<file path="config.mk">
export PLATFORM = ihp-sg13g2
export DESIGN_NAME = pipe_issue_ctrl_flat
export DESIGN_NICKNAME = d
export VERILOG_FILES = /design/src/rtl/pipe_issue_ctrl_if.sv /design/src/rtl/pipe_issue_ctrl.sv /design/src/flat_wrapper.sv
export SDC_FILE = /design/constraint.sdc
export NUM_CORES = 1
export LEC_CHECK = 0
export ABC_AREA = 1
export BUFFER_PORTS_ARGS = -buffer_cell sg13g2_buf_4
export CORE_ASPECT_RATIO = 1.5
export CORE_MARGIN = 20
export CORE_UTILIZATION = 40
export CTS_CLUSTER_DIAMETER = 150
export DETAILED_ROUTE_END_ITERATION = 10
export PLACE_DENSITY_LB_ADDON = 0.08
export SYNTH_ARGS = -nofsm -noshare
export SYNTH_HDL_FRONTEND = slang
export SYNTH_SLANG_ARGS = --single-unit
</file>
<file path="constraint.sdc">
create_clock -name clk -period 1.38 [get_ports clk]
set_input_delay 0.069 -clock clk [delete_from_list [all_inputs] [get_ports clk]]
set_output_delay 0.069 -clock clk [all_outputs]
set_load 0.02 [all_outputs]
</file>
<file path="src/rtl/pipe_issue_ctrl_if.sv">
// ---------------------------------------------------------------------------
// pipe_issue_ctrl_if
// Bundle between the instruction sources, the issue controller and the
// pipeline datapath.
//   req0_* / req1_* : two requesters, valid/ready handshake plus the
//                     instruction fields (f, rs1, rs2, rd, addr)
//   iss_*           : registered instruction presented to the pipeline
// Modports:
//   master : requester/pipeline side (drives requests, sees ready and iss_*)
//   slave  : pipe_issue_ctrl side
// ---------------------------------------------------------------------------
interface pipe_issue_ctrl_if #(
    parameter int M   = 3,
    parameter int FUN = 3,
    parameter int ADR = 8
);
    logic           req0_valid;
    logic           req0_ready;
    logic [FUN-1:0] req0_f;
    logic [M-1:0]   req0_rs1;
    logic [M-1:0]   req0_rs2;
    logic [M-1:0]   req0_rd;
    logic [ADR-1:0] req0_addr;

    logic           req1_valid;
    logic           req1_ready;
    logic [FUN-1:0] req1_f;
    logic [M-1:0]   req1_rs1;
    logic [M-1:0]   req1_rs2;
    logic [M-1:0]   req1_rd;
    logic [ADR-1:0] req1_addr;

    logic           iss_valid;
    logic           iss_src;
    logic [FUN-1:0] iss_f;
    logic [M-1:0]   iss_rs1;
    logic [M-1:0]   iss_rs2;
    logic [M-1:0]   iss_rd;
    logic [ADR-1:0] iss_addr;

    modport master (
        output req0_valid, req0_f, req0_rs1, req0_rs2, req0_rd, req0_addr,
        output req1_valid, req1_f, req1_rs1, req1_rs2, req1_rd, req1_addr,
        input  req0_ready, req1_ready,
        input  iss_valid, iss_src, iss_f, iss_rs1, iss_rs2, iss_rd, iss_addr
    );

    modport slave (
        input  req0_valid, req0_f, req0_rs1, req0_rs2, req0_rd, req0_addr,
        input  req1_valid, req1_f, req1_rs1, req1_rs2, req1_rd, req1_addr,
        output req0_ready, req1_ready,
        output iss_valid, iss_src, iss_f, iss_rs1, iss_rs2, iss_rd, iss_addr
    );
endinterface

</file>
<file path="src/rtl/pipe_issue_ctrl.sv">
// ---------------------------------------------------------------------------
// pipe_issue_ctrl
// Issue controller for the read / ALU / writeback / store pipeline. Two
// requesters are arbitrated round-robin; a destination scoreboard holds back
// instructions whose used sources are still being produced. One registered
// instruction per cycle is driven onto iss_*.
//
// Ports:
//   clk        : clock, all state on rising edge
//   rst_n      : asynchronous active-low reset
//   bus        : pipe_issue_ctrl_if.slave (requests, readies, iss_* outputs)
//   issue_cnt  : saturating handshake count   (only with PIPE_PERF_EN)
//   stall_cnt  : saturating stall-cycle count (only with PIPE_PERF_EN)
//
// Optional feature macro: PIPE_PERF_EN adds the two performance counters.
// ---------------------------------------------------------------------------
module pipe_issue_ctrl #(
    parameter int M      = 3,
    parameter int FUN    = 3,
    parameter int ADR    = 8,
    parameter int WB_LAT = 2
) (
    input  logic             clk,
    input  logic             rst_n,
    pipe_issue_ctrl_if.slave bus
`ifdef PIPE_PERF_EN
    ,
    output logic [15:0]      issue_cnt,
    output logic [15:0]      stall_cnt
`endif
);
    typedef enum logic {
        PTR_REQ0 = 1'b0,
        PTR_REQ1 = 1'b1
    } ptr_t;

    localparam logic [FUN-1:0] F_NOT_A = FUN'(6);  // uses rs1 only
    localparam logic [FUN-1:0] F_NOT_B = FUN'(7);  // uses rs2 only

    // The oldest slot of the WB_LAT-deep chain never blocks: a consumer
    // accepted while its producer sits there reads operands after the
    // producer's writeback. Only the younger WB_LAT-1 slots need storage.
    localparam int SB_D = (WB_LAT > 1) ? WB_LAT - 1 : 1;

    function automatic logic src_hit(input logic [FUN-1:0] f,
                                     input logic [M-1:0]   rs1,
                                     input logic [M-1:0]   rs2,
                                     input logic [M-1:0]   rd);
        return ((f != F_NOT_B) && (rs1 == rd)) ||
               ((f != F_NOT_A) && (rs2 == rd));
    endfunction

    ptr_t           ptr_reg, ptr_next;
    logic           hz0, hz1;
    logic           ok0, ok1;
    logic           grant0, grant1;
    logic           hs;

    logic [FUN-1:0] sel_f;
    logic [M-1:0]   sel_rs1, sel_rs2, sel_rd;
    logic [ADR-1:0] sel_addr;

    logic           iss_valid_reg;
    logic           iss_src_reg;
    logic [FUN-1:0] iss_f_reg;
    logic [M-1:0]   iss_rs1_reg, iss_rs2_reg, iss_rd_reg;
    logic [ADR-1:0] iss_addr_reg;

    // -----------------------------------------------------------------------
    // Scoreboard shift chain and hazard detection
    // -----------------------------------------------------------------------
    genvar gi;
    generate
        if (WB_LAT > 1) begin : g_sb
            logic [SB_D-1:0]        sb_valid_reg;
            logic [SB_D-1:0][M-1:0] sb_rd_reg;
            logic [SB_D-1:0]        hit0, hit1;

            always_ff @(posedge clk or negedge rst_n) begin
                if (!rst_n) begin
                    sb_valid_reg <= '0;
                    sb_rd_reg    <= '0;
                end else begin
                    sb_valid_reg[0] <= hs;
                    sb_rd_reg[0]    <= sel_rd;
                    for (int k = 1; k < SB_D; k++) begin
                        sb_valid_reg[k] <= sb_valid_reg[k-1];
                        sb_rd_reg[k]    <= sb_rd_reg[k-1];
                    end
                end
            end

            for (gi = 0; gi < SB_D; gi++) begin : g_hit
                assign hit0[gi] = sb_valid_reg[gi] &&
                    src_hit(bus.req0_f, bus.req0_rs1, bus.req0_rs2, sb_rd_reg[gi]);
                assign hit1[gi] = sb_valid_reg[gi] &&
                    src_hit(bus.req1_f, bus.req1_rs1, bus.req1_rs2, sb_rd_reg[gi]);
            end

            assign hz0 = |hit0;
            assign hz1 = |hit1;
        end else begin : g_no_sb
            assign hz0 = 1'b0;
            assign hz1 = 1'b0;
        end
    endgenerate

    // -----------------------------------------------------------------------
    // Round-robin arbitration; a blocked requester yields to the other one
    // -----------------------------------------------------------------------
    assign ok0 = bus.req0_valid && !hz0;
    assign ok1 = bus.req1_valid && !hz1;

    always_comb begin
        grant0 = 1'b0;
        grant1 = 1'b0;
        if (ptr_reg == PTR_REQ0) begin
            grant0 = ok0;
            grant1 = ok1 && !ok0;
        end else begin
            grant1 = ok1;
            grant0 = ok0 && !ok1;
        end
    end

    assign hs             = grant0 || grant1;
    assign bus.req0_ready = grant0;
    assign bus.req1_ready = grant1;

    // Priority moves to the requester that was not just served
    always_comb begin
        ptr_next = ptr_reg;
        if (grant0) begin
            ptr_next = PTR_REQ1;
        end else if (grant1) begin
            ptr_next = PTR_REQ0;
        end
    end

    always_ff @(posedge clk or negedge rst_n) begin
        if (!rst_n) begin
            ptr_reg <= PTR_REQ0;
        end else begin
            ptr_reg <= ptr_next;
        end
    end

    // -----------------------------------------------------------------------
    // Issue register
    // -----------------------------------------------------------------------
    always_comb begin
        sel_f    = bus.req0_f;
        sel_rs1  = bus.req0_rs1;
        sel_rs2  = bus.req0_rs2;
        sel_rd   = bus.req0_rd;
        sel_addr = bus.req0_addr;
        if (grant1) begin
            sel_f    = bus.req1_f;
            sel_rs1  = bus.req1_rs1;
            sel_rs2  = bus.req1_rs2;
            sel_rd   = bus.req1_rd;
            sel_addr = bus.req1_addr;
        end
    end

    // Fields hold their last value when nothing issues; only iss_valid drops
    always_ff @(posedge clk or negedge rst_n) begin
        if (!rst_n) begin
            iss_valid_reg <= 1'b0;
            iss_src_reg   <= 1'b0;
            iss_f_reg     <= '0;
            iss_rs1_reg   <= '0;
            iss_rs2_reg   <= '0;
            iss_rd_reg    <= '0;
            iss_addr_reg  <= '0;
        end else begin
            iss_valid_reg <= hs;
            if (hs) begin
                iss_src_reg  <= grant1;
                iss_f_reg    <= sel_f;
                iss_rs1_reg  <= sel_rs1;
                iss_rs2_reg  <= sel_rs2;
                iss_rd_reg   <= sel_rd;
                iss_addr_reg <= sel_addr;
            end
        end
    end

    assign bus.iss_valid = iss_valid_reg;
    assign bus.iss_src   = iss_src_reg;
    assign bus.iss_f     = iss_f_reg;
    assign bus.iss_rs1   = iss_rs1_reg;
    assign bus.iss_rs2   = iss_rs2_reg;
    assign bus.iss_rd    = iss_rd_reg;
    assign bus.iss_addr  = iss_addr_reg;

    // -----------------------------------------------------------------------
    // Performance counters
    // -----------------------------------------------------------------------
`ifdef PIPE_PERF_EN
    logic        stall;
    logic [15:0] issue_cnt_reg, stall_cnt_reg;

    assign stall = (bus.req0_valid || bus.req1_valid) && !hs;

    always_ff @(posedge clk or negedge rst_n) begin
        if (!rst_n) begin
            issue_cnt_reg <= '0;
            stall_cnt_reg <= '0;
        end else begin
            if (hs && (issue_cnt_reg != 16'hFFFF)) begin
                issue_cnt_reg <= issue_cnt_reg + 16'd1;
            end
            if (stall && (stall_cnt_reg != 16'hFFFF)) begin
                stall_cnt_reg <= stall_cnt_reg + 16'd1;
            end
        end
    end

    assign issue_cnt = issue_cnt_reg;
    assign stall_cnt = stall_cnt_reg;
`endif

endmodule

</file>
<file path="src/flat_wrapper.sv">
// flat-port wrapper written by rule: the top's interface ports become plain ports
module pipe_issue_ctrl_flat 
#(
    parameter int M      = 3,
    parameter int FUN    = 3,
    parameter int ADR    = 8,
    parameter int WB_LAT = 2
)
  (clk, rst_n, bus_req0_valid, bus_req0_f, bus_req0_rs1, bus_req0_rs2, bus_req0_rd, bus_req0_addr, bus_req1_valid, bus_req1_f, bus_req1_rs1, bus_req1_rs2, bus_req1_rd, bus_req1_addr, bus_req0_ready, bus_req1_ready, bus_iss_valid, bus_iss_src, bus_iss_f, bus_iss_rs1, bus_iss_rs2, bus_iss_rd, bus_iss_addr);
  pipe_issue_ctrl_if #(.M(M), .FUN(FUN), .ADR(ADR)) bus_i ();
  input  logic clk;
  input  logic rst_n;
  input wire logic [$bits(bus_i.req0_valid)-1:0] bus_req0_valid;
  input wire logic [$bits(bus_i.req0_f)-1:0] bus_req0_f;
  input wire logic [$bits(bus_i.req0_rs1)-1:0] bus_req0_rs1;
  input wire logic [$bits(bus_i.req0_rs2)-1:0] bus_req0_rs2;
  input wire logic [$bits(bus_i.req0_rd)-1:0] bus_req0_rd;
  input wire logic [$bits(bus_i.req0_addr)-1:0] bus_req0_addr;
  input wire logic [$bits(bus_i.req1_valid)-1:0] bus_req1_valid;
  input wire logic [$bits(bus_i.req1_f)-1:0] bus_req1_f;
  input wire logic [$bits(bus_i.req1_rs1)-1:0] bus_req1_rs1;
  input wire logic [$bits(bus_i.req1_rs2)-1:0] bus_req1_rs2;
  input wire logic [$bits(bus_i.req1_rd)-1:0] bus_req1_rd;
  input wire logic [$bits(bus_i.req1_addr)-1:0] bus_req1_addr;
  output wire logic [$bits(bus_i.req0_ready)-1:0] bus_req0_ready;
  output wire logic [$bits(bus_i.req1_ready)-1:0] bus_req1_ready;
  output wire logic [$bits(bus_i.iss_valid)-1:0] bus_iss_valid;
  output wire logic [$bits(bus_i.iss_src)-1:0] bus_iss_src;
  output wire logic [$bits(bus_i.iss_f)-1:0] bus_iss_f;
  output wire logic [$bits(bus_i.iss_rs1)-1:0] bus_iss_rs1;
  output wire logic [$bits(bus_i.iss_rs2)-1:0] bus_iss_rs2;
  output wire logic [$bits(bus_i.iss_rd)-1:0] bus_iss_rd;
  output wire logic [$bits(bus_i.iss_addr)-1:0] bus_iss_addr;
  assign bus_i.req0_valid = bus_req0_valid;
  assign bus_i.req0_f = bus_req0_f;
  assign bus_i.req0_rs1 = bus_req0_rs1;
  assign bus_i.req0_rs2 = bus_req0_rs2;
  assign bus_i.req0_rd = bus_req0_rd;
  assign bus_i.req0_addr = bus_req0_addr;
  assign bus_i.req1_valid = bus_req1_valid;
  assign bus_i.req1_f = bus_req1_f;
  assign bus_i.req1_rs1 = bus_req1_rs1;
  assign bus_i.req1_rs2 = bus_req1_rs2;
  assign bus_i.req1_rd = bus_req1_rd;
  assign bus_i.req1_addr = bus_req1_addr;
  assign bus_req0_ready = bus_i.req0_ready;
  assign bus_req1_ready = bus_i.req1_ready;
  assign bus_iss_valid = bus_i.iss_valid;
  assign bus_iss_src = bus_i.iss_src;
  assign bus_iss_f = bus_i.iss_f;
  assign bus_iss_rs1 = bus_i.iss_rs1;
  assign bus_iss_rs2 = bus_i.iss_rs2;
  assign bus_iss_rd = bus_i.iss_rd;
  assign bus_iss_addr = bus_i.iss_addr;
  pipe_issue_ctrl #(.M(M), .FUN(FUN), .ADR(ADR), .WB_LAT(WB_LAT)) u_core (.clk(clk), .rst_n(rst_n), .bus(bus_i));
endmodule
</file>
-- Word level (Yosys, flattened, before mapping)
Index checks and enable logic that the tools add are counted.
- register bits: 26
- input port bits: 44
- logic and storage cells: 44
- equality and inequality tests: 8
- multiplexer cells: 9
- reductions and logical operators: 18
- operators with widths (kind ; number):
    equality test 3 bit ; 4
    2-to-1 mux 3 bit ; 4
    != test 3 bit, second input constant ; 4
    logical AND 1 bit ; 10
    2-to-1 mux 8 bit ; 1
    logical NOT 1 bit ; 4
    2-to-1 mux 1 bit ; 4
    logical OR 1 bit ; 3
    nonzero test 2 bit ; 1

-- Logic depth before layout (Yosys ltp)
- depth after elaboration: 11
- gate-level depth with buffers: 13
- gate-level depth less buffers: 12

-- Worst setup path before layout
No wires, ideal clock.
- path type: flip-flop to flip-flop
- start point: register u_core.g_sb.sb_rd_reg[1] (netlist name)
- end point: register u_core.iss_addr_reg[0] (netlist: u_core.bus.iss_addr[0])
- arrival time: 1.171 ns
- data required time: 1.262 ns
- slack: 0.091 ns
- stages on the path, launching flop included: 13
- path buffers: 1
- period minus slack after synthesis: 1.289 ns
- path through: dfrbpq_1 -> xor2_1 -> nor2_1 -> nand2_1 -> nand2_2 -> nand2_2 -> nand3_1 -> nand2_2 -> inv_4 -> nor2_2 -> buf_8 -> nand2_2 -> nand2_2
- word-level cells in the longest chain between the ends: 10
- elaborated cells between the ends (all ways): 24
- RTL lines (what ; line ; RTL):
    from (decl) ; pipe_issue_ctrl.sv:76 ; logic [SB_D-1:0][M-1:0] sb_rd_reg;
    from (signal, indexed assignment) ; pipe_issue_ctrl.sv:88 ; sb_rd_reg[k] <= sb_rd_reg[k-1];
    equality test 3 bit (on tied branches) ; pipe_issue_ctrl.sv:49, pipe_issue_ctrl.sv:50 ;
    logical AND 1 bit (on tied branches) ; pipe_issue_ctrl.sv:49, pipe_issue_ctrl.sv:50 ;
    logical OR 1 bit ; pipe_issue_ctrl.sv:49 ; return ((f != F_NOT_B) && (rs1 == rd)) ||
    logical AND 1 bit ; pipe_issue_ctrl.sv:96 ; assign hit1[gi] = sb_valid_reg[gi] &&
    logical NOT 1 bit ; pipe_issue_ctrl.sv:112 ; assign ok1 = bus.req1_valid && !hz1;
    logical AND 1 bit ; pipe_issue_ctrl.sv:112 ;
    logical NOT 1 bit ; pipe_issue_ctrl.sv:122 ; grant0 = ok0 && !ok1;
    logical AND 1 bit ; pipe_issue_ctrl.sv:122 ;
    2-to-1 mux 1 bit (*) ; pipe_issue_ctrl.sv:117 ; if (ptr_reg == PTR_REQ0) begin
    via bus_req0_ready ; flat_wrapper.sv:25 ; output wire logic [$bits(bus_i.req0_ready)-1:0] bus_req0_ready;
    logical OR 1 bit (*) ; pipe_issue_ctrl.sv:126 ; assign hs = grant0 || grant1;
    to (signal assigned) ; pipe_issue_ctrl.sv:184 ; iss_addr_reg <= sel_addr;
    to (decl) ; pipe_issue_ctrl.sv:67 ; logic [ADR-1:0] iss_addr_reg;
Mark *: on every way through the listed nets, which the timed path passes. The rest lies on a longest branch.
A chain may end at the register's enable or synchronous reset.

-- Final worst setup path
- start point: register u_core.g_sb.sb_rd_reg[1] (netlist name)
- end point: output bus_req1_ready
- word-level cells in the longest chain between the ends: 9
- elaborated cells between the ends (all ways): 19
- RTL lines (what ; line ; RTL):
    equality test 3 bit (on tied branches) ; pipe_issue_ctrl.sv:49, pipe_issue_ctrl.sv:50 ;
    logical AND 1 bit (on tied branches) ; pipe_issue_ctrl.sv:49, pipe_issue_ctrl.sv:50 ;
    logical OR 1 bit ; pipe_issue_ctrl.sv:49 ;
    logical AND 1 bit ; pipe_issue_ctrl.sv:94 ; assign hit0[gi] = sb_valid_reg[gi] &&
    logical NOT 1 bit ; pipe_issue_ctrl.sv:111 ; assign ok0 = bus.req0_valid && !hz0;
    logical AND 1 bit ; pipe_issue_ctrl.sv:111 ;
    logical NOT 1 bit ; pipe_issue_ctrl.sv:119 ; grant1 = ok1 && !ok0;
    logical AND 1 bit ; pipe_issue_ctrl.sv:119 ;
    2-to-1 mux 1 bit (*) ; pipe_issue_ctrl.sv:117 ;
    to (decl) ; flat_wrapper.sv:26 ; output wire logic [$bits(bus_i.req1_ready)-1:0] bus_req1_ready;
Mark *: on every way between the ends. The rest lies on a longest branch, timed or not.

==> flow_metrics.env <==
export IMPL_status="completed"
export IMPL_wirelength_um=6333
export IMPL_dr_wl_metal4_um=92
export IMPL_seqPwrFrac_pct=52.1
export IMPL_syn_mean_instance_area_um2=15.23
export IMPL_r2r_start="u_core.g_sb.sb_rd_reg[1]"
export IMPL_yosys_warnings=1
export IMPL_grt_max_degree=9
export IMPL_skew_ns=0.002217
export IMPL_place_area_um2=3598
export IMPL_hold_viol=0
export IMPL_r2r_end="u_core.bus.iss_addr[2]"
export IMPL_power_switching_uw=770.5
export IMPL_criticalPathCategory="reg -> out"
export IMPL_cts_max_path_buffers=2
export IMPL_largest_register_ffs=8
export IMPL_dr_wl_metal3_um=2568
export IMPL_portBuffers=67
export IMPL_grt_pass1_wl_um=9756
export IMPL_cp_slowest_stage_delay_ns=0.23
export IMPL_metal2_length_um=3672
export IMPL_start_util_pct=41.74
export IMPL_rr_worst_depth=11
export IMPL_timing_max_cap_violations=0
export IMPL_layout_drive_gt1_share_pct=41.22
export IMPL_critPathMostFrequentCell="nand2_1"
export IMPL_gp_congestion=0.5390
export IMPL_setup_violations=0
export IMPL_cts_made_buffers=5
export IMPL_first_iter_violations=64
export IMPL_slew_violations=0
export IMPL_fin_crit_sh_pct=95.05
export IMPL_grt_use_total_pct=6.316
export IMPL_slowest_stage="dfrbpq_2"
export IMPL_n_fill_cell=355
export IMPL_combPwrFrac_pct=37.4
export IMPL_ir_drop_v=0.008263
export IMPL_hold_depth=3
export IMPL_drc=0
export IMPL_clockRootBuffer="buf_4"
export IMPL_finalInstanceArea_um2=3798
export IMPL_utilization_pct=61.56
export IMPL_grt_remaining_overflow=0
export IMPL_critPathMaxFanout=8
export IMPL_vias=1313
export IMPL_clkSinkCount=26
export IMPL_htree_num_levels=2
export IMPL_synth_fp_nets=213
export IMPL_ios=68
export IMPL_drtAntennaViolNets=0
export IMPL_worstPathArrival_ns=1.24
export IMPL_fmax_mhz=762.4
export IMPL_dieArea_um2=14590
export IMPL_power_share_clock_pct=10.5
export IMPL_cp_required_ns=1.31
export IMPL_switching_share_pct=27.40
export IMPL_period_needed_ns=1.312
export IMPL_grt_pass1_vias=1454
export IMPL_num_rows=25
export IMPL_grt_setup_unrepaired="true"
export IMPL_nets=306
export IMPL_tightest_slew_ns=0.1984
export IMPL_cts_tree="done"
export IMPL_clk_latency_ns=0.19
export IMPL_die_y_um=138.3
export IMPL_antenna_found_initial=0
export IMPL_worstSetupEndpointType="output port"
export IMPL_wl_per_cell_um=24.17
export IMPL_hold_end="u_core.bus.iss_addr[4]"
export IMPL_dpl_hpwl_um=5235
export IMPL_first_pass_iters=4
export IMPL_postCtsHoldBufs=0
export IMPL_fanout_violations=0
export IMPL_dieWidth_um=105.5
export IMPL_path_clk_slew_ns=0.05
export IMPL_cp_cell_sequence="xor2_1, nor2_1, nand2_1, nand2_1, a21oi_2, nand2_2, inv_4, buf_2, buf_4"
export IMPL_syn_inst=169
export IMPL_p_int_uw=2042
export IMPL_p_per_area_nw_per_um2=740.6
export IMPL_maxSlewHeadroom_pct=92.09
export IMPL_syn_area_um2=2575
export IMPL_core_um2=6169
export IMPL_yosys_cell_types_count=19
export IMPL_via_per_inst=5.011
export IMPL_total_power_uw=2812
export IMPL_min_path_type="in -> reg"
export IMPL_power_static_leakage_uw=0.1720
export IMPL_area_growth_pct=47.50
export IMPL_n_tap_cell=0
export IMPL_hold_start="bus_req0_addr[4]"
export IMPL_yosysSeqAreaShare_pct=49.47
export IMPL_critPathLaunchType="flop"
export IMPL_reg2reg_slack_ns=0.09
export IMPL_ys_seq_elements=26
export IMPL_diodes=0
[how the worst max path moves through the flow]
stage                             startpoint                      to  slack, ns  cells past startpoint
floorplan           u_core.g_sb.sb_rd_reg[1]  u_core.bus.iss_addr[0]       0.09                     12
global placement    u_core.g_sb.sb_rd_reg[1]  u_core.bus.iss_addr[1]       0.05                     11
detailed placement  u_core.g_sb.sb_rd_reg[1]  u_core.bus.iss_addr[2]      0.009                     11
CTS                 u_core.g_sb.sb_rd_reg[1]          bus_req0_ready       0.03                     11
global route        u_core.g_sb.sb_rd_reg[1]          bus_req1_ready      -0.03                      9
finish              u_core.g_sb.sb_rd_reg[1]          bus_req1_ready       0.07                      9
[layer usage]
metal	global-route usage, %	part of all wire, %	up-vias
Metal5	0	0	-
Metal4	0	1.5	0
Metal3	9.236	41	18
Metal2	16.90	58	558
Metal1	-	-	737
[power by group through the flow]
stage | Clock [µW] | Combinational, µW | Sequential [µW]
floorplan | 0 | 408 | 1570
global placement | 0 | 986 | 1470
detailed placement | 0 | 1000 | 1480
CTS | 313 | 1020 | 1470
global route | 345 | 1150 | 1480
finish | 296 | 1050 | 1460
[synth_stat cells]
cell      count  area share [%]
buf_8         1            0.92
o21ai_1       1            0.35
buf_1         1            0.28
nor3_1        2            0.70
nor2_1       12             3.4
and2_1        3             1.1
nand2_1      32             9.0
inv_4         1            0.42
buf_2         1            0.35
inv_1        13             2.7
nand2_2      22             9.3
xor2_1       12             6.8
a21oi_1      17             6.0
nor2_2        1            0.42
nand3_1       7             2.5
dfrbpq_1     26              49
a21o_1        1            0.49
nor2b_1      15             5.3
a21oi_2       1            0.56
[through the flow]
stage | setup WS (ns) | std cells | hold WS [ns] | setup TNS, ns
2_1_floorplan | 0.09086 | 169 | 0.1660 | 0
3_3_place_gp | 0.05231 | 245 | 0.2328 | 0
3_5_place_dp | 0.008551 | 245 | 0.2365 | 0
4_1_cts | 0.02855 | 253 | 0.02648 | 0
5_1_grt | -0.02775 | 262 | 0.01963 | -0.07172
6_report | 0.06836 | 262 | 0.03459 | 0
[cell usage in the layout (no fill, tap or decap)]
master / synthesis / routed
a21oi_1: 17 / 17
buf_8: 1 / 2
nand2_2: 22 / 23
a21oi_2: 1 / 1
nand3_1: 7 / 7
nor2_1: 12 / 11
dfrbpq_2: 0 / 3
nand2_1: 32 / 31
buf_2: 1 / 4
xor2_1: 12 / 12
a21o_1: 1 / 1
buf_1: 1 / 17
and2_1: 3 / 3
nor2b_1: 15 / 15
o21ai_1: 1 / 1
nor2_2: 1 / 2
buf_4: 0 / 71
inv_4: 1 / 1
dfrbpq_1: 26 / 23
inv_2: 0 / 1
nor3_1: 2 / 2
inv_1: 13 / 14
[cell type report]
type / instances / area [µm²] / area share, %
flip-flops and latches: 26 / 1279 / 33.68
repair buffers: 89 / 1165 / 30.67
multi-input cells: 126 / 1187 / 31.25
clock inverters: 2 / 10.89 / 0.2867
inverters: 14 / 83.46 / 2.198
clock buffers: 5 / 72.58 / 1.911
[repair_timing]
item                                    4_1_cts  5_1_grt
cloned                                        0        0
gates resized for setup                       5        7
setup buffers                                 1        9
pin swaps                                     1        8
endpoints found under the hold margin         0        0
endpoints found under the setup margin        4       23
[kinds of logic (layout without fill, tap and decap cells)]
kind of cell	Yosys count	after routing	share of synthesized area [%]
simple gates	94	94	31.64
buf+inv	17	110	4.722
compound gates	20	20	7.400
xor+xnor	12	12	6.765
flops	26	26	49.47
[worst max-delay path, delay by kind of cell, from the launching register on]
| kind | cells | cell delay [ns] |
|---|---|---|
| AOI/OAI and AO/OA | 1 | 0.12 |
| xor gates and xnor gates | 1 | 0.12 |
| buffers and inverters | 3 | 0.31 |
| DFF | 1 | 0.23 |
| and+or+nand+nor | 4 | 0.28 |
No activity file was read; power rests on OpenSTA's default activity.
